File: src/rtl/seven_segment_scan_controller.sv
// seven_segment_scan_controller
// Time-multiplexed scan controller for a bank of common-anode seven-segment
// digits. Shadow copies of the per-digit nibble, decimal point and enable are
// updated only at frame boundaries, through a level request / pulse
// acknowledge handshake, so a frame never mixes old and new data. Every digit
// slot starts with a blanking interval (all anodes off) and then has an
// active interval.
//
// Ports:
//   clock           sole clock, rising edge
//   resetN          asynchronous active-low reset
//   value           4*DIGIT_COUNT packed nibbles, digit i = value[4i+3:4i]
//   pointEnable     decimal point per digit
//   digitEnable     1 = digit lit, 0 = anode held off
//   loadRequest     level request to capture value/pointEnable/digitEnable
//   loadAcknowledge one-cycle pulse after the capture edge
//   encodedValue    nibble to the downstream encoder
//   encodedPoint    decimal point to the downstream encoder
//   anodeEnableN    active-low digit select
//   frameStart      one-cycle pulse at the start of each digit-0 active phase
module seven_segment_scan_controller #(
  parameter int DIGIT_COUNT  = 4,
  parameter int DIGIT_PERIOD = 50000,
  parameter int BLANK_CYCLES = 500
) (
  input  logic                     clock,
  input  logic                     resetN,
  input  logic [4*DIGIT_COUNT-1:0] value,
  input  logic [DIGIT_COUNT-1:0]   pointEnable,
  input  logic [DIGIT_COUNT-1:0]   digitEnable,
  input  logic                     loadRequest,
  output logic                     loadAcknowledge,
  output logic [3:0]               encodedValue,
  output logic                     encodedPoint,
  output logic [DIGIT_COUNT-1:0]   anodeEnableN,
  output logic                     frameStart
);

  localparam int CW = $clog2(DIGIT_PERIOD);
  localparam int IW = $clog2(DIGIT_COUNT);
  localparam logic [CW-1:0] BLANK_LAST  = CW'(BLANK_CYCLES - 1);
  localparam logic [CW-1:0] ACTIVE_LAST = CW'(DIGIT_PERIOD - BLANK_CYCLES - 1);
  localparam logic [IW-1:0] INDEX_LAST  = IW'(DIGIT_COUNT - 1);

  typedef enum logic {BLANK, ACTIVE} state_t;

  state_t                   state;
  logic [CW-1:0]            cnt;
  logic [IW-1:0]            idx;
  logic [4*DIGIT_COUNT-1:0] sh_value;
  logic [DIGIT_COUNT-1:0]   sh_point;
  logic [DIGIT_COUNT-1:0]   sh_enable;

  logic                     boundary;
  logic                     take_new;
  logic [4*DIGIT_COUNT-1:0] src_value;
  logic [DIGIT_COUNT-1:0]   src_point;
  logic [DIGIT_COUNT-1:0]   src_enable;
  logic [3:0]               sel_value;
  logic                     sel_point;
  logic [DIGIT_COUNT-1:0]   sel_anode;

  // On a capturing boundary edge the outputs are fed straight from the inputs,
  // so the freshly loaded digit 0 appears on the same edge as the capture.
  always_comb begin
    boundary   = (state == BLANK) && (cnt == BLANK_LAST) && (idx == '0);
    take_new   = boundary && loadRequest;
    src_value  = take_new ? value       : sh_value;
    src_point  = take_new ? pointEnable : sh_point;
    src_enable = take_new ? digitEnable : sh_enable;
    sel_value  = '0;
    sel_point  = 1'b0;
    sel_anode  = '1;
    for (int unsigned i = 0; i < DIGIT_COUNT; i++) begin
      if (idx == IW'(i)) begin
        sel_value    = src_value[4*i +: 4];
        sel_point    = src_point[i];
        sel_anode[i] = ~src_enable[i];
      end
    end
  end

  always_ff @(posedge clock or negedge resetN) begin
    if (!resetN) begin
      state           <= BLANK;
      cnt             <= '0;
      idx             <= '0;
      sh_value        <= '0;
      sh_point        <= '0;
      sh_enable       <= '0;
      loadAcknowledge <= 1'b0;
      frameStart      <= 1'b0;
      encodedValue    <= '0;
      encodedPoint    <= 1'b0;
      anodeEnableN    <= '1;
    end else begin
      loadAcknowledge <= 1'b0;
      frameStart      <= 1'b0;
      case (state)
        BLANK: begin
          if (cnt == BLANK_LAST) begin
            state        <= ACTIVE;
            cnt          <= '0;
            encodedValue <= sel_value;
            encodedPoint <= sel_point;
            anodeEnableN <= sel_anode;
            if (boundary) begin
              frameStart <= 1'b1;
            end
            if (take_new) begin
              sh_value        <= value;
              sh_point        <= pointEnable;
              sh_enable       <= digitEnable;
              loadAcknowledge <= 1'b1;
            end
          end else begin
            cnt <= cnt + 1'b1;
          end
        end
        ACTIVE: begin
          if (cnt == ACTIVE_LAST) begin
            state        <= BLANK;
            cnt          <= '0;
            anodeEnableN <= '1;
            idx          <= (idx == INDEX_LAST) ? '0 : idx + 1'b1;
          end else begin
            cnt <= cnt + 1'b1;
          end
        end
        default: begin
          state <= BLANK;
          cnt   <= '0;
        end
      endcase
    end
  end

endmodule

File: config.mk
export PLATFORM = ihp-sg13g2
export DESIGN_NAME = seven_segment_scan_controller
export DESIGN_NICKNAME = d
export VERILOG_FILES = /design/src/rtl/seven_segment_scan_controller.sv
export SDC_FILE = /design/constraint.sdc
export NUM_CORES = 1
export LEC_CHECK = 0
export BUFFER_PORTS_ARGS = -buffer_cell sg13g2_buf_1
export CORE_ASPECT_RATIO = 0.6
export CORE_MARGIN = 18
export CORE_UTILIZATION = 60
export CTS_BUF_LIST = sg13g2_buf_2
export CTS_CLUSTER_DIAMETER = 40
export DETAILED_ROUTE_END_ITERATION = 10
export MAX_ROUTING_LAYER = Metal4
export PLACE_DENSITY = 0.86
export SETUP_SLACK_MARGIN = 0.05
export SYNTH_ARGS = -nofsm -noshare
export SYNTH_HDL_FRONTEND = slang
export SYNTH_SLANG_ARGS = --single-unit
File: constraint.sdc
create_clock -name clock -period 3.47 [get_ports clock]
set_input_delay 0.1735 -clock clock [delete_from_list [all_inputs] [get_ports clock]]
set_output_delay 0.1735 -clock clock [all_outputs]
set_load 0.1 [all_outputs]
==> summary.txt, run 1 <==
Layout
  • Most frequent cells in the layout: 54 x dfrbpq_1, 54 x buf_1, 30 x mux2_1
  • Synthesis-to-layout area growth: 8.90%
  • Non-Filler Instances: approximately 270
  • Nets: approximately 300
  • Ratio of cells with drive above 1 in the final layout: around 6.3%
  • Antenna fix cells: 0

GRT
  • Vias in the first global route: between 1500 and 2000
  • Overflow left after global routing: 0
  • Largest net degree at the start of global routing: 9
  • Initial antenna violation count: 0
  • All-Layer GR Usage: around a tenth
  • First-pass GRT wire length: ~11 mm

Yosys
  • Predominant post-synthesis flop cell: dfrbpq_1
  • Number of synthesized register bits: 54
  • Synth Area per Inst: ~21 um2
  • Syn. warnings: 1
  • Unique masters post-synth: 27
  • Synth area leaders: dfrbpq_1 59%, mux2_1 12%, xnor2_1 3.6%
  • Synth top area share: between 50 and 60%
  • Post-synthesis instance total: approximately 210
  • Synth area leader: dfrbpq_1
  • Post-Syn Area: 0.00446 mm2
  • Syn Nets: between 200 and 250
  • Register area share after synthesis: slightly below 60%

Placed design
  • Inst Count DP: around 260
  • RD Place Congestion: between 0.6 and 0.7
  • I/O Buffers: 37
  • Worst slack at placement: about 1.8 ns
  • Final HPWL DP: between 5 and 6 mm

STA
  • Sum Neg Setup Slack: 0 ns
  • Worst Clk Skew: approximately 0.0091 ns
  • Fmax: slightly below 600 MHz
  • Max_slew headroom: approximately 83%
  • Final setup vio count: 0
  • Tcrit/Tclk final: roughly half
  • Final Hold Fails: 0
  • Minimum hold slack: 0.0845 ns
  • Pins Over Slew Limit: 0
  • Post-route minimum period: between 1.5 and 2 ns
  • Pins over their fanout limit: 0
  • Worst setup margin: around 1.7 ns
  • Unrepaired setup endpoints after global routing: false
  • Worst Tran Pin Value: ~0.42 ns

Clock network
  • Clock transition at path regs: roughly 0.080 ns
  • Root Driver: buf_2
  • CTS tree: done
  • Hold Buf Count CTS: 0
  • # resized after CTS: 0
  • Post CTS Setup Buffer Count: 0
  • Total CTS buffers: 9
  • Max Root-Sink Buffers: 2
  • Worst skew pair latency: about 0.27 ns
  • H-tree levels: 3
  • CTS sink cnt: 54

Pwr
  • Peak supply drop: about 1.8 mV
  • PD cells: about 210 mW/mm2
  • Leak: approximately 0.17 uW

Setup path
  • R2r startpoint: cnt[10]
  • Crit path arrival time: about 1.9 ns
  • Worst reg2reg setup slack: 1.75 ns
  • Max FO, Critical Path: 8
  • Element type at the critical path end: flip-flop
  • Reg2reg path depth: 6
  • FF-to-FF End: sh_enable[1]
  • Worst setup path class: flip-flop to flip-flop
  • Startpoint Class: flip-flop
  • CP required: between 3 and 4 ns

Route
  • Vias per cell: ~6
  • Total Wirelength: ~7.0 mm
  • Metal4 WL: approximately 75 um
  • Wire length on Metal3: approximately 3.6 mm
  • DRC: 0
  • Pre-antenna DRT Iters: 4
  • Routed vias: 1618
  • DRT antenna net count: 0
  • WL/cell: 25.8 um
  • Wire length on Metal2: around 3.3 mm
  • Iteration-0 DRC count of the detailed router: 73

Die
  • Initial Util: 62.6%
  • # rows: 17
  • Die X: ~150 um
  • Die height: ~100 um
  • Die area: ~0.015 mm2
  • Tapcell count: 0
  • Io pins: 38
  • Core ar.: between 0.007 and 0.008 mm2

Min path
  • Hold Path Stages: 2
  • Hold Path Sink: sh_value[14]
  • Hold WC Path Type: input pin to flip-flop
  • Hold Path Origin: value[14]

Status
  • Status: finished, final reports clean

Job
  • Max cap viols: 0
-- per-stage QoR --
step	power [uW]	cell area, um2	utilization [%]
finish	1010	4860	68.2
global route	1030	4860	68.2
CTS	1010	4860	68.2
detailed placement	851	4770	66.9
global placement	851	4770	66.9
floorplan	835	4460	-
-- flip-flops by register name, summed over array words and instances, names as in the netlist, 2 cells and up --
signal	cells
sh_point	4
sh_value	16
idx	2
encodedValue	4
anodeEnableN	4
cnt	16
sh_enable	4
-- metal layers --
layer	vias to the layer above	part of all wire (%)	global-route usage [%]
Metal3	21	51	12.5
Metal2	718	48	15.0
Metal1	879	-	-
Metal5	-	0	-
Metal4	0	1.1	0
-- cell usage after synthesis, types with 3 or more instances --
master    count
a22oi_1       5
buf_1         3
nand3_1       8
nor3_1        3
xor2_1        6
inv_1        16
a21oi_1       6
dfrbpq_1     54
nand4_1       7
o21ai_1       4
mux2_2        4
mux2_1       30
xnor2_1      11
nand2_1      14
nor2_1       15
and2_1        9
-- critical path, stage by stage (launching register included) --
cell,delay (ns)
dfrbpq_1,0.23
nor4_2,0.18
nand4_1,0.22
nor4_2,0.25
buf_1,0.25
buf_1,0.26
mux2_2,0.23
-- cell families after synthesis --
family | after synthesis | share of synthesized area, %
multiplexers | 34 | 14.0
flip-flops | 54 | 59.3
AND/OR/NAND/NOR | 68 | 14.1
buffers and inverters | 23 | 3.90
XOR/XNOR | 17 | 5.53
AO/OA/AOI/OAI | 15 | 3.25
-- final cells by class --
cell class | count | area (um2)
Timing Repair Buffer | 54 | 392
Fill cell | 331 | 2260
Inverter | 16 | 87.1
Clock buffer | 9 | 81.6
Multi-Input combinational cell | 134 | 1640
Sequential cell | 54 | 2650
Clock inverter | 2 | 10.9
-- where the power goes --
group          internal, uW  switching, uW
sequential              816              0
clock                  53.2            121
combinational          6.07           11.8
total                   875            133
-- worst max path at each step --
stage          slack [ns]  cells past startpoint  startpoint      endpoint
2_1_floorplan        2.10                      5      cnt[9]   sh_value[4]
3_3_place_gp         1.83                      6      cnt[9]  sh_enable[1]
3_5_place_dp         1.76                      6      cnt[9]  sh_enable[1]
4_1_cts              1.75                      6     cnt[10]   sh_value[9]
5_1_grt              1.64                      6      cnt[9]  sh_enable[1]
6_report             1.75                      6     cnt[10]  sh_enable[1]
No activity file was read; power rests on OpenSTA's default activity.
==> run 2, diff against run 1 <==
--- a/config.mk
+++ b/config.mk
@@ -8,12 +8,12 @@
 export BUFFER_PORTS_ARGS = -buffer_cell sg13g2_buf_1
 export CORE_ASPECT_RATIO = 0.6
 export CORE_MARGIN = 18
-export CORE_UTILIZATION = 60
+export CORE_UTILIZATION = 52
 export CTS_BUF_LIST = sg13g2_buf_2
 export CTS_CLUSTER_DIAMETER = 40
 export DETAILED_ROUTE_END_ITERATION = 10
 export MAX_ROUTING_LAYER = Metal4
-export PLACE_DENSITY = 0.86
+export PLACE_DENSITY = 0.79
 export SETUP_SLACK_MARGIN = 0.05
 export SYNTH_ARGS = -nofsm -noshare
 export SYNTH_HDL_FRONTEND = slang
==> constraint.sdc (replaced) <==
create_clock -name clock -period 1.4 [get_ports clock]
set_input_delay 0.07 -clock clock [delete_from_list [all_inputs] [get_ports clock]]
set_output_delay 0.07 -clock clock [all_outputs]
set_load 0.1 [all_outputs]
==> summary.txt, run 2 (synthesis gave the netlist of run 1 again) <==
Status
  • Status: finished, final reports clean (unchanged)

Setup path
  • Crit path arrival time: 1.47 ns (was 1.89 ns)
  • Worst setup path class: flip-flop to flip-flop (unchanged)
  • Crit path largest cell delay: 0.21 ns (was 0.26 ns)
  • Critical-path cell list: nor4_2 > nand4_1 > buf_2 > nor4_2 > buf_8 > buf_2 > mux2_1 (was nor4_2 > nand4_1 > nor4_2 > buf_1 > buf_1 > mux2_2)
  • Crit path buf inv count: 3 (was 2)
  • Highest-delay cell along the critical path: dfrbpq_2 (was buf_1)
  • Startpoint Class: flip-flop (unchanged)
  • Element type at the critical path end: flip-flop (unchanged)
  • CP top delay family: simple AND/OR/NAND/NOR gates (unchanged)
  • CP required: 1.56 ns (was 3.64 ns)
  • Max FO, Critical Path: 8 (unchanged)

Clock network
  • CTS tree: done (unchanged)
  • Clock transition at path regs: 0.08 ns (about the same)
  • Worst skew pair latency: 0.27 ns (about the same)
  • Total CTS buffers: 9 (unchanged)
  • CTS sink cnt: 54 (unchanged)
  • Root Driver: buf_2 (unchanged)
  • H-tree levels: 3 (unchanged)
  • Max Root-Sink Buffers: 2 (unchanged)

Die
  • Core ar.: 0.00810 mm2 (was 0.00713 mm2)
  • Initial Util: 55.1% (was 62.6%)
  • Die height: 108 um (was 103 um)
  • # rows: 18 (was 17)
  • Io pins: 38 (unchanged)
  • Die X: 156 um (was 147 um)
  • Tapcell count: 0 (unchanged)
  • Die area: 0.0168 mm2 (was 0.0151 mm2)

Min path
  • Hold WC Path Type: input pin to flip-flop (unchanged)

STA
  • Worst Tran Pin Value: 0.430 ns (was 0.422 ns)
  • Final setup vio count: 0 (unchanged)
  • Pins over their fanout limit: 0 (unchanged)
  • Unrepaired setup endpoints after global routing: true (was false)
  • Pins Over Slew Limit: 0 (unchanged)
  • Max_slew headroom: 82.8% (was 83.2%)
  • Worst Clk Skew: 0.0109 ns (was 0.00911 ns)
  • Post-route minimum period: 1.32 ns (was 1.72 ns)
  • Sum Neg Setup Slack: 0 ns (unchanged)
  • Tcrit/Tclk final: 94.0% (was 49.6%)
  • Final Hold Fails: 0 (unchanged)
  • Fmax: 760 MHz (was 580 MHz)

Route
  • WL/cell: 27.4 um (was 25.8 um)
  • Pre-antenna DRT Iters: 4 (unchanged)
  • Total Wirelength: 8.59 mm (was 6.95 mm)
  • Iteration-0 DRC count of the detailed router: 75 (was 73)
  • Wire length on Metal3: 3.96 mm (was 3.56 mm)
  • Wire length on Metal2: 4.35 mm (was 3.31 mm)
  • DRC: 0 (unchanged)
  • Metal4 WL: 274 um (was 75 um)
  • Routed vias: 1809 (was 1618)
  • Vias per cell: 5.76 (was 6.01)
  • DRT antenna net count: 0 (unchanged)

GRT
  • All-Layer GR Usage: 10.4% (was 9.46%)
  • First-pass GRT wire length: 13.3 mm (was 11.3 mm)
  • Initial antenna violation count: 0 (unchanged)
  • Largest net degree at the start of global routing: 9 (unchanged)
  • Overflow left after global routing: 0 (unchanged)
  • Vias in the first global route: 1962 (was 1799)

Placed design
  • Final HPWL DP: 6.25 mm (was 5.60 mm)
  • I/O Buffers: 37 (unchanged)
  • RD Place Congestion: 0.615 (was 0.609)

Pwr
  • Total power: 2540 uW (was 1010 uW)
  • PD cells: 461 mW/mm2 (was 207 mW/mm2)
  • Peak supply drop: 3.21 mV (was 1.76 mV)
  • Leak: 0.200 uW (was 0.165 uW)

Layout
  • Antenna fix cells: 0 (unchanged)
  • Nets: 341 (was 296)
  • Most frequent cells in the layout: 64 x buf_1, 51 x dfrbpq_1, 30 x mux2_1 (was 54 x dfrbpq_1, 54 x buf_1, 30 x mux2_1)
  • Fill count: 355 (was 331)
  • Ratio of cells with drive above 1 in the final layout: 12.7% (was 6.32%)
  • Commonest non-fill, non-tap cell in the layout: buf_1
  • Synthesis-to-layout area growth: 23.7% (was 8.90%)
  • Largest registers: cnt (16), sh_value (16) (unchanged)

Job
  • Max cap viols: 0 (unchanged)
-- run 2: routing by layer --
layer	share of wire (%)	global-route usage [%]
Metal2	51	17.9
Metal4	3.2	0.145
Metal5	0	-
Metal3	46	12.4
-- run 2: where the power goes --
group	total (uW)	internal (uW)	switching [uW]
clock	433	132	300
combinational	86.9	50.4	36.4
sequential	2020	2020	0
-- run 2: tightest hold or removal path: cells and delay by family --
family / cells / cell delay, ns
buffers and inverters: 3 / 0.11
muxes: 1 / 0.10
-- run 2: layout make-up --
cell class                 count  area (um2)  area share, %
multi-input combinational    134        1690           30.7
clock inverter                 2        10.9          0.197
inverter                      16        92.5           1.68
timing repair buffer          99         989           17.9
sequential                    54        2650           48.0
clock buffer                   9        81.6           1.48
-- run 2: repair_timing --
action	4_1_cts	5_1_grt
setup buffers	3	4
resized for setup	3	16
endpoints found under the setup margin	25	39
hold endpoints to repair	18	6
hold buffers	18	5
pin swaps	1	3
-- run 2: metrics by stage --
step	std cells	setup WS [ns]	cell area [um2]	hold WS [ns]	util, %
2_1_floorplan	211	0.0755	4460	0.167	-
4_1_cts	305	0.0600	5330	0.00182	65.7
5_1_grt	314	0.00133	5520	-0.00867	68.1
6_report	314	0.0841	5520	0.0330	68.1
3_5_place_dp	273	0.0443	4900	0.259	60.5
3_3_place_gp	273	0.109	4900	0.257	60.5
-- run 2: worst paths after layout --
kind	start	endpoint	slack [ns]	depth (start not counted)
max	cnt[9]	sh_value[0]	0.08	7
min	digitEnable[0]	sh_enable[0]	0.03	4
max reg2reg	cnt[9]	sh_value[0]	0.08	7
min reg2reg	cnt[0]	cnt[0]	0.27	1
max in group asynchronous	resetN	cnt[12]	0.88	3
min in group asynchronous	resetN	anodeEnableN[0]	0.12	1
==> run 3, diff against run 2 <==
--- a/config.mk
+++ b/config.mk
@@ -8,12 +8,12 @@
 export BUFFER_PORTS_ARGS = -buffer_cell sg13g2_buf_1
 export CORE_ASPECT_RATIO = 0.6
 export CORE_MARGIN = 18
-export CORE_UTILIZATION = 52
+export CORE_UTILIZATION = 58
 export CTS_BUF_LIST = sg13g2_buf_2
 export CTS_CLUSTER_DIAMETER = 40
 export DETAILED_ROUTE_END_ITERATION = 10
 export MAX_ROUTING_LAYER = Metal4
-export PLACE_DENSITY = 0.79
+export PLACE_DENSITY = 0.83
 export SETUP_SLACK_MARGIN = 0.05
 export SYNTH_ARGS = -nofsm -noshare
 export SYNTH_HDL_FRONTEND = slang
==> constraint.sdc (replaced) <==
create_clock -name clock -period 1.3 [get_ports clock]
set_input_delay 0.065 -clock clock [delete_from_list [all_inputs] [get_ports clock]]
set_output_delay 0.065 -clock clock [all_outputs]
set_load 0.1 [all_outputs]
==> summary.txt, run 3 (synthesis gave the netlist of run 1 again) <==
GRT
  • First-pass GRT wire length: 13.0 mm (was 13.3 mm)
  • All-Layer GR Usage: 10.5% (was 10.4%)
  • Vias in the first global route: 2054 (was 1962)
  • Overflow left after global routing: 0 (unchanged)
  • Largest net degree at the start of global routing: 9 (unchanged)
  • Initial antenna violation count: 0 (unchanged)

Status
  • Status: finished, final reports clean (unchanged)

Layout
  • Non-Filler Instances: 327 (was 314)
  • Fill count: 262 (was 355)
  • Fin area: 0.00565 mm2 (was 0.00552 mm2)
  • Ratio of cells with drive above 1 in the final layout: 15.6% (was 12.7%)
  • Nets: 349 (was 341)
  • Synthesis-to-layout area growth: 26.5% (was 23.7%)
  • Multi-input gate area: 0.00169 mm2 (about the same)
  • Most frequent cells in the layout: 65 x buf_1, 51 x dfrbpq_1, 30 x mux2_1 (was 64 x buf_1, 51 x dfrbpq_1, 30 x mux2_1)
  • Largest registers: cnt (16), sh_value (16) (unchanged)
  • Register area: 0.00265 mm2 (unchanged)
  • Commonest non-fill, non-tap cell in the layout: buf_1 (unchanged)
  • Antenna fix cells: 0 (unchanged)

Pwr
  • Clock share of power: 19.9% (was 17.0%)
  • Switching Share: 13.8% (was 13.2%)
  • Combinational power share: 3.4% (about the same)
  • Seq pwr share: 76.6% (was 79.6%)
  • Peak supply drop: 4.83 mV (was 3.21 mV)
  • Int Power: 2450 uW (was 2210 uW)
  • Net Switching: 391 uW (was 337 uW)
  • PD cells: 502 mW/mm2 (was 461 mW/mm2)
  • Leak: 0.145 uW (was 0.200 uW)

Setup path
  • Crit. path cell count: 7 (unchanged)
  • CP top delay family: simple AND/OR/NAND/NOR gates (unchanged)
  • Element type at the critical path end: flip-flop (unchanged)
  • Crit path buf inv count: 2 (was 3)
  • Reg2reg path depth: 7 (unchanged)
  • Most common cell type on the critical path: nor4_2
  • Max FO, Critical Path: 7 (was 8)
  • Highest-delay cell along the critical path: dfrbpq_2 (unchanged)
  • Crit path largest cell delay: 0.21 ns (about the same)
  • Startpoint Class: flip-flop (unchanged)
  • Worst setup path class: flip-flop to flip-flop (unchanged)
  • CP required: 1.45 ns (was 1.56 ns)
  • Crit path arrival time: 1.42 ns (was 1.47 ns)
  • Critical-path cell list: nor4_2 > nand4_1 > buf_2 > nor4_2 > buf_8 > mux2_2 > o21ai_1 (was nor4_2 > nand4_1 > buf_2 > nor4_2 > buf_8 > buf_2 > mux2_1)

Route
  • Wire length on Metal2: 4.13 mm (was 4.35 mm)
  • Metal4 WL: 288 um (was 274 um)
  • Routed vias: 1884 (was 1809)
  • DRT antenna net count: 0 (unchanged)
  • Total Wirelength: 8.11 mm (was 8.59 mm)
  • Iteration-0 DRC count of the detailed router: 95 (was 75)
  • Pre-antenna DRT Iters: 6 (was 4)
  • Vias per cell: 5.76 (about the same)
  • Wire length on Metal3: 3.69 mm (was 3.96 mm)
  • DRC: 0 (unchanged)
  • WL/cell: 24.8 um (was 27.4 um)

STA
  • Worst Clk Skew: 0.0130 ns (was 0.0109 ns)
  • Tcrit/Tclk final: 98.1% (was 94.0%)
  • Fmax: 785 MHz (was 760 MHz)
  • Unrepaired setup endpoints after global routing: true (unchanged)
  • Pins Over Slew Limit: 0 (unchanged)
  • Final setup vio count: 0 (unchanged)
  • Pins over their fanout limit: 0 (unchanged)
  • Final Hold Fails: 0 (unchanged)
  • Max_slew headroom: 82.9% (was 82.8%)
  • Post-route minimum period: 1.27 ns (was 1.32 ns)
  • Worst Tran Pin Value: 0.428 ns (was 0.430 ns)

Clock network
  • Root Driver: buf_2 (unchanged)
  • Total CTS buffers: 9 (unchanged)
  • CTS tree: done (unchanged)
  • CTS sink cnt: 54 (unchanged)
  • H-tree levels: 3 (unchanged)
  • Clock transition at path regs: 0.08 ns (about the same)
  • Max Root-Sink Buffers: 2 (unchanged)
  • Worst skew pair latency: 0.28 ns (was 0.27 ns)

Die
  • Tapcell count: 0 (unchanged)
  • Initial Util: 61.6% (was 55.1%)
  • Core ar.: 0.00725 mm2 (was 0.00810 mm2)
  • # rows: 17 (was 18)
  • Die height: 104 um (was 108 um)
  • Die X: 149 um (was 156 um)
  • Io pins: 38 (unchanged)
  • Die area: 0.0155 mm2 (was 0.0168 mm2)

Job
  • Max cap viols: 0 (unchanged)

Placed design
  • Inst Count DP: 280 (was 273)
  • Final HPWL DP: 5.78 mm (was 6.25 mm)
  • Dpl cell area: 0.00499 mm2 (was 0.00490 mm2)
  • RD Place Congestion: 0.596 (was 0.615)
  • I/O Buffers: 37 (unchanged)

Min path
  • Hold WC Path Type: input pin to flip-flop (unchanged)
  • Hold Path Stages: 4 (unchanged)
## run 3: through the flow
stage               setup WS [ns]  total power (uW)  utilization [%]  setup TNS (ns)  hold WS (ns)
finish                     0.0253              2840             77.9               0        0.0693
global route              -0.0937              2910             77.9           -1.37        0.0445
CTS                        0.0363              2840             76.7               0        0.0240
detailed placement        -0.0501              2280             68.8          -0.188         0.254
global placement           0.0364              2280             68.8               0         0.252
floorplan                  0.0127              2230                -               0         0.162
## run 3: path summary, 6_finish.rpt
| path | slack [ns] | endpoint | startpoint |
|---|---|---|---|
| min in group asynchronous | 0.11 | sh_value[12] | resetN |
| max reg2reg | 0.03 | anodeEnableN[0] | cnt[10] |
| min | 0.07 | anodeEnableN[0] | digitEnable[0] |
| max in group asynchronous | 0.89 | anodeEnableN[3] | resetN |
| min reg2reg | 0.30 | cnt[1] | cnt[1] |
| max | 0.03 | anodeEnableN[0] | cnt[10] |
## run 3: per-layer routing
| metal | share of wire [%] | vias to the layer above | GRT usage (%) |
|---|---|---|---|
| Metal3 | 46 | 47 | 13.0 |
| Metal1 | - | 991 | - |
| Metal5 | 0 | - | - |
| Metal4 | 3.6 | 0 | 0.419 |
| Metal2 | 51 | 846 | 17.4 |
## run 3: power by group through the flow
| stage | Combinational [uW] | Clock (uW) | Sequential (uW) |
|---|---|---|---|
| 4_1_cts | 94.6 | 576 | 2170 |
| 3_3_place_gp | 51.3 | 0 | 2220 |
| 6_report | 97.4 | 566 | 2170 |
| 5_1_grt | 106 | 640 | 2170 |
| 3_5_place_dp | 53.4 | 0 | 2220 |
| 2_1_floorplan | 2.54 | 0 | 2230 |
## run 3: tightest hold or removal path, delay by kind of cell
family	cells	cell delay (ns)
buffers and inverters	2	0.09
AOI/OAI and AO/OA	1	0.06
muxes	1	0.10
## run 3: area by class of cell
class,instances,share of cell area [%]
clock buffer,14,2.25
clock inverter,2,0.193
inverter,16,1.57
multi-input combinational,134,29.9
sequential,54,46.9
timing repair buffer,107,19.2
## run 3: what timing repair did
item	4_1_cts	5_1_grt
setup buffers	3	5
pin swaps	2	4
gates resized for setup	6	11
cloned	0	0
hold buffers	23	0
endpoints found under the hold margin	23	0
endpoints found under the setup margin	32	41
